--- src/rtl/sat_counter.sv ---
// Saturating up-counter: holds at all-ones instead of wrapping.
//   clk, rst_n : clock, asynchronous active-low reset
//   clr        : synchronous clear (wins over inc)
//   inc        : count up by one
//   cnt        : current count
module sat_counter #(
    parameter int CNT_W = 16
) (
    input  logic             clk,
    input  logic             rst_n,
    input  logic             clr,
    input  logic             inc,
    output logic [CNT_W-1:0] cnt
);

    localparam logic [CNT_W-1:0] CNT_ONE = CNT_W'(1);

    function automatic logic [CNT_W-1:0] sat_inc(input logic [CNT_W-1:0] v);
        return (&v) ? v : v + CNT_ONE;
    endfunction

    always_ff @(posedge clk or negedge rst_n) begin
        if (!rst_n) begin
            cnt <= '0;
        end else if (clr) begin
            cnt <= '0;
        end else if (inc) begin
            cnt <= sat_inc(cnt);
        end
    end

endmodule

--- config.mk ---
export PLATFORM = asap7
export DESIGN_NAME = sat_counter
export DESIGN_NICKNAME = d
export VERILOG_FILES = /design/src/rtl/sat_counter.sv
export SDC_FILE = /design/constraint.sdc
export NUM_CORES = 1
export LEC_CHECK = 0
export BUFFER_PORTS_ARGS = -buffer_cell BUFx2_ASAP7_75t_R
export CAP_MARGIN = 20
export CORE_MARGIN = 0.5
export CORE_UTILIZATION = 60
export CORNER = BC
export CTS_CLUSTER_DIAMETER = 8
export DETAILED_ROUTE_END_ITERATION = 12
export PLACE_DENSITY = 0.83
export SETUP_SLACK_MARGIN = 15.0
export SKIP_LAST_GASP = 1
export SYNTH_ARGS = -nofsm -noshare
export SYNTH_HDL_FRONTEND = slang
export SYNTH_SLANG_ARGS = --single-unit
export TNS_END_PERCENT = 50
--- constraint.sdc ---
# times in ps, capacitances in fF
create_clock -name clk -period 510 [get_ports clk]
set_clock_uncertainty 10 [all_clocks]
set_input_delay 127.5 -clock clk [delete_from_list [all_inputs] [get_ports clk]]
set_output_delay 127.5 -clock clk [all_outputs]
set_load 1 [all_outputs]
==> impl_metrics.env <==
export IMPL_layout_commonest_cell="BUFx2"
export IMPL_synth_distinct_cells=28
export IMPL_dr_pass1_iters=4
export IMPL_use_m4_pct=1.796
export IMPL_num_rows=18
export IMPL_fill_cells=136
export IMPL_clk_latency_ps=33
export IMPL_fin_area_um2=18.24
export IMPL_placed_cell_area_um2=17.85
export IMPL_stdcell_count=178
export IMPL_powerDensity_nw_per_um2=3710
export IMPL_setup_viol=0
export IMPL_initial_utilization_pct=63.02
export IMPL_endpoint_kind="flip-flop"
export IMPL_syn2layout_area_growth_pct=18.58
export IMPL_grt_overflow_total=0
export IMPL_wl_per_cell_um=1.579
export IMPL_cp_required_ps=521
export IMPL_drtIter0Drc=22
export IMPL_seq_area_frac_synth_pct=39.43
export IMPL_dr_wl_m4_um=26
export IMPL_avgViaCountPerCell=6.640
export IMPL_syn_area_um2=15.38
export IMPL_ys_ff_latch=16
export IMPL_clock_fmax_ghz=3.634
export IMPL_status="finished, final reports clean"
export IMPL_post_cts_resize_count=0
export IMPL_finalNetCount=147
export IMPL_drive_above_1_share_pct=33.10
export IMPL_setup_worst_path_start_class="flip-flop"
export IMPL_die_w_um=6.063
export IMPL_reg_top3="cnt: 16 flops"
export IMPL_grt_busiest_layer="M2"
export IMPL_cts_buffer_depth=2
export IMPL_crit_slowest_cell="OR4x1"
export IMPL_max_slew_worst_pin_slew_ps=119.4
export IMPL_track_usage_pct=10.18
export IMPL_largest_reg_flops=16
export IMPL_use_m2_pct=23.91
export IMPL_max_cap_violations=0
export IMPL_tns_ps=0
export IMPL_critPathMaxFanout=18
export IMPL_power_mw=0.06767
export IMPL_port_buffers=19
export IMPL_min_period_over_period_pct=53.96
export IMPL_grt_setup_unrepaired="no"
export IMPL_core_um2=24.41
export IMPL_crit_family="simple AND/OR/NAND/NOR gates"
export IMPL_wl_m3_um=146
export IMPL_avgSynthCellArea_um2=0.1411
export IMPL_timing_final_hold_violations=0
export IMPL_min_path_type="flip-flop to flip-flop"
export IMPL_antenna_cells=0
export IMPL_dpl_hpwl_um=209.7
export IMPL_grtUsagem3_pct=21.10
export IMPL_fp_dieH_um=6.063
export IMPL_grt_pass1_vias=1113
export IMPL_worstPathArrival_ps=286
export IMPL_ys_warn_count=1
export IMPL_p_leak_nw=8.517
export IMPL_post_cts_setup_buffers=0
export IMPL_slew_viol_final=0
export IMPL_m2_length_um=98
export IMPL_critPathBufInv=0
export IMPL_cts_num_sinks=16
export IMPL_crit_type="flip-flop to flip-flop"
export IMPL_cts_hold_buf=0
export IMPL_min_period_ps=275.2
export IMPL_io_pins=20
export IMPL_path_cells="OR5x1 > OR4x1 > AOI21x1 > AO221x2"
export IMPL_gp_congestion=0.4977
export IMPL_vias=1182
export IMPL_critPathMaxStageDelay_ps=74
export IMPL_ir_drop_mv=1.549
export IMPL_drc=0
export IMPL_ant_nets=0
export IMPL_cts_root_buf="BUFx2"
export IMPL_netlist_instances=109
export IMPL_cts_tree="built"
export IMPL_dieArea_um2=36.76
export IMPL_htreeDepth=1
export IMPL_regMostFlops="cnt"
export IMPL_numCtsBuffers=3
export IMPL_grt_max_degree=19
export IMPL_routed_wl_um=281
export IMPL_clkTransAtPathRegs_ps=22
export IMPL_grt_pass1_wl_um=459
export IMPL_slew_headroom_pct=62.68
export IMPL_dp_cells=174
export IMPL_layout_common_cells="BUFx2, INVx1, DFFASRHQNx1, TIEHIx1"
-- where the power goes --
group / leakage, nW / switching [mW] / internal (mW)
clock network: 0.283 / 0.0155 / 0.0168
logic: 6.63 / 0.00551 / 0.00235
registers: 1.60 / 0.000919 / 0.0266
-- worst register-to-register path, delay by kind of cell (launching register included) --
family             cells  stage delay, ps
AOI/OAI and AO/OA      2              74
DFF                    1              58
and+or+nand+nor        2             122
-- routing by layer --
| metal | up-vias | part of all wire (%) |
|---|---|---|
| M6 | 0 | 0 |
| M5 | 0 | 3.2 |
| M3 | 74 | 52 |
| M7 | - | 0 |
| M4 | 12 | 9.3 |
| M1 | 443 | - |
| M2 | 653 | 35 |
-- area by class of cell --
cell class	count	area [um^2]	area share (%)
tap	36	1.050	5.755
inverter	19	0.8311	4.556
clock buffer	4	0.3937	2.158
sequential	16	6.065	33.25
tie	16	0.6998	3.837
multi-input combinational	68	7.815	42.85
timing repair buffer	19	1.385	7.594
-- worst paths after layout --
| kind | start | end | slack [ps] | cells past startpoint |
|---|---|---|---|---|
| max | cnt[7] | cnt[12] | 235 | 4 |
| max reg2reg | cnt[7] | cnt[12] | 235 | 4 |
| min | cnt[15] | cnt[15] | 46 | 2 |
| max in group asynchronous | rst_n | cnt[4] | 391 | 1 |
| min reg2reg | cnt[15] | cnt[15] | 46 | 2 |
| min in group asynchronous | rst_n | cnt[11] | 88 | 1 |
-- synth_stat cells --
library cell / instances / area share (%)
NAND3x2: 1 / 1.9
AOI21x1: 1 / 0.76
NOR2x1: 7 / 4.0
AO211x2: 1 / 1.5
BUFx12f: 1 / 1.7
TIEHIx1: 1 / 0.28
AO31x2: 3 / 4.5
AO21x1: 2 / 1.1
BUFx2: 3 / 1.4
AND4x1: 6 / 4.0
NAND2x1: 3 / 1.7
OA22x2: 3 / 2.8
INVx1: 19 / 5.4
NOR3x1: 2 / 2.1
AND3x1: 7 / 4.0
AND2x2: 7 / 4.0
DFFASRHQNx1: 16 / 39
AO32x1: 3 / 2.3
OR3x1: 2 / 1.1
OR2x2: 2 / 1.1
OR4x1: 5 / 3.3
AND5x1: 2 / 1.5
AND3x2: 1 / 0.66
BUFx6f: 1 / 0.95
OR5x1: 4 / 3.0
OA211x2: 2 / 1.5
OA21x2: 1 / 0.66
AO221x2: 3 / 3.1
-- stage by stage --
stage	hold WS, ps	setup slack (ps)	utilization [%]
2_1_floorplan	43.83	237.0	-
3_3_place_gp	46.05	241.2	73.12
3_5_place_dp	45.13	238.4	73.12
4_1_cts	45.71	236.2	74.73
5_1_grt	47.77	230.1	74.73
6_report	45.83	234.8	74.73
-- logic make-up after synthesis --
logic type | share of synthesized area [%]
compound gates | 18.39
buf+inv | 9.479
simple gates | 32.42
flops | 39.43
other cells | 0.2844
(Power assumes the default switching activity.)
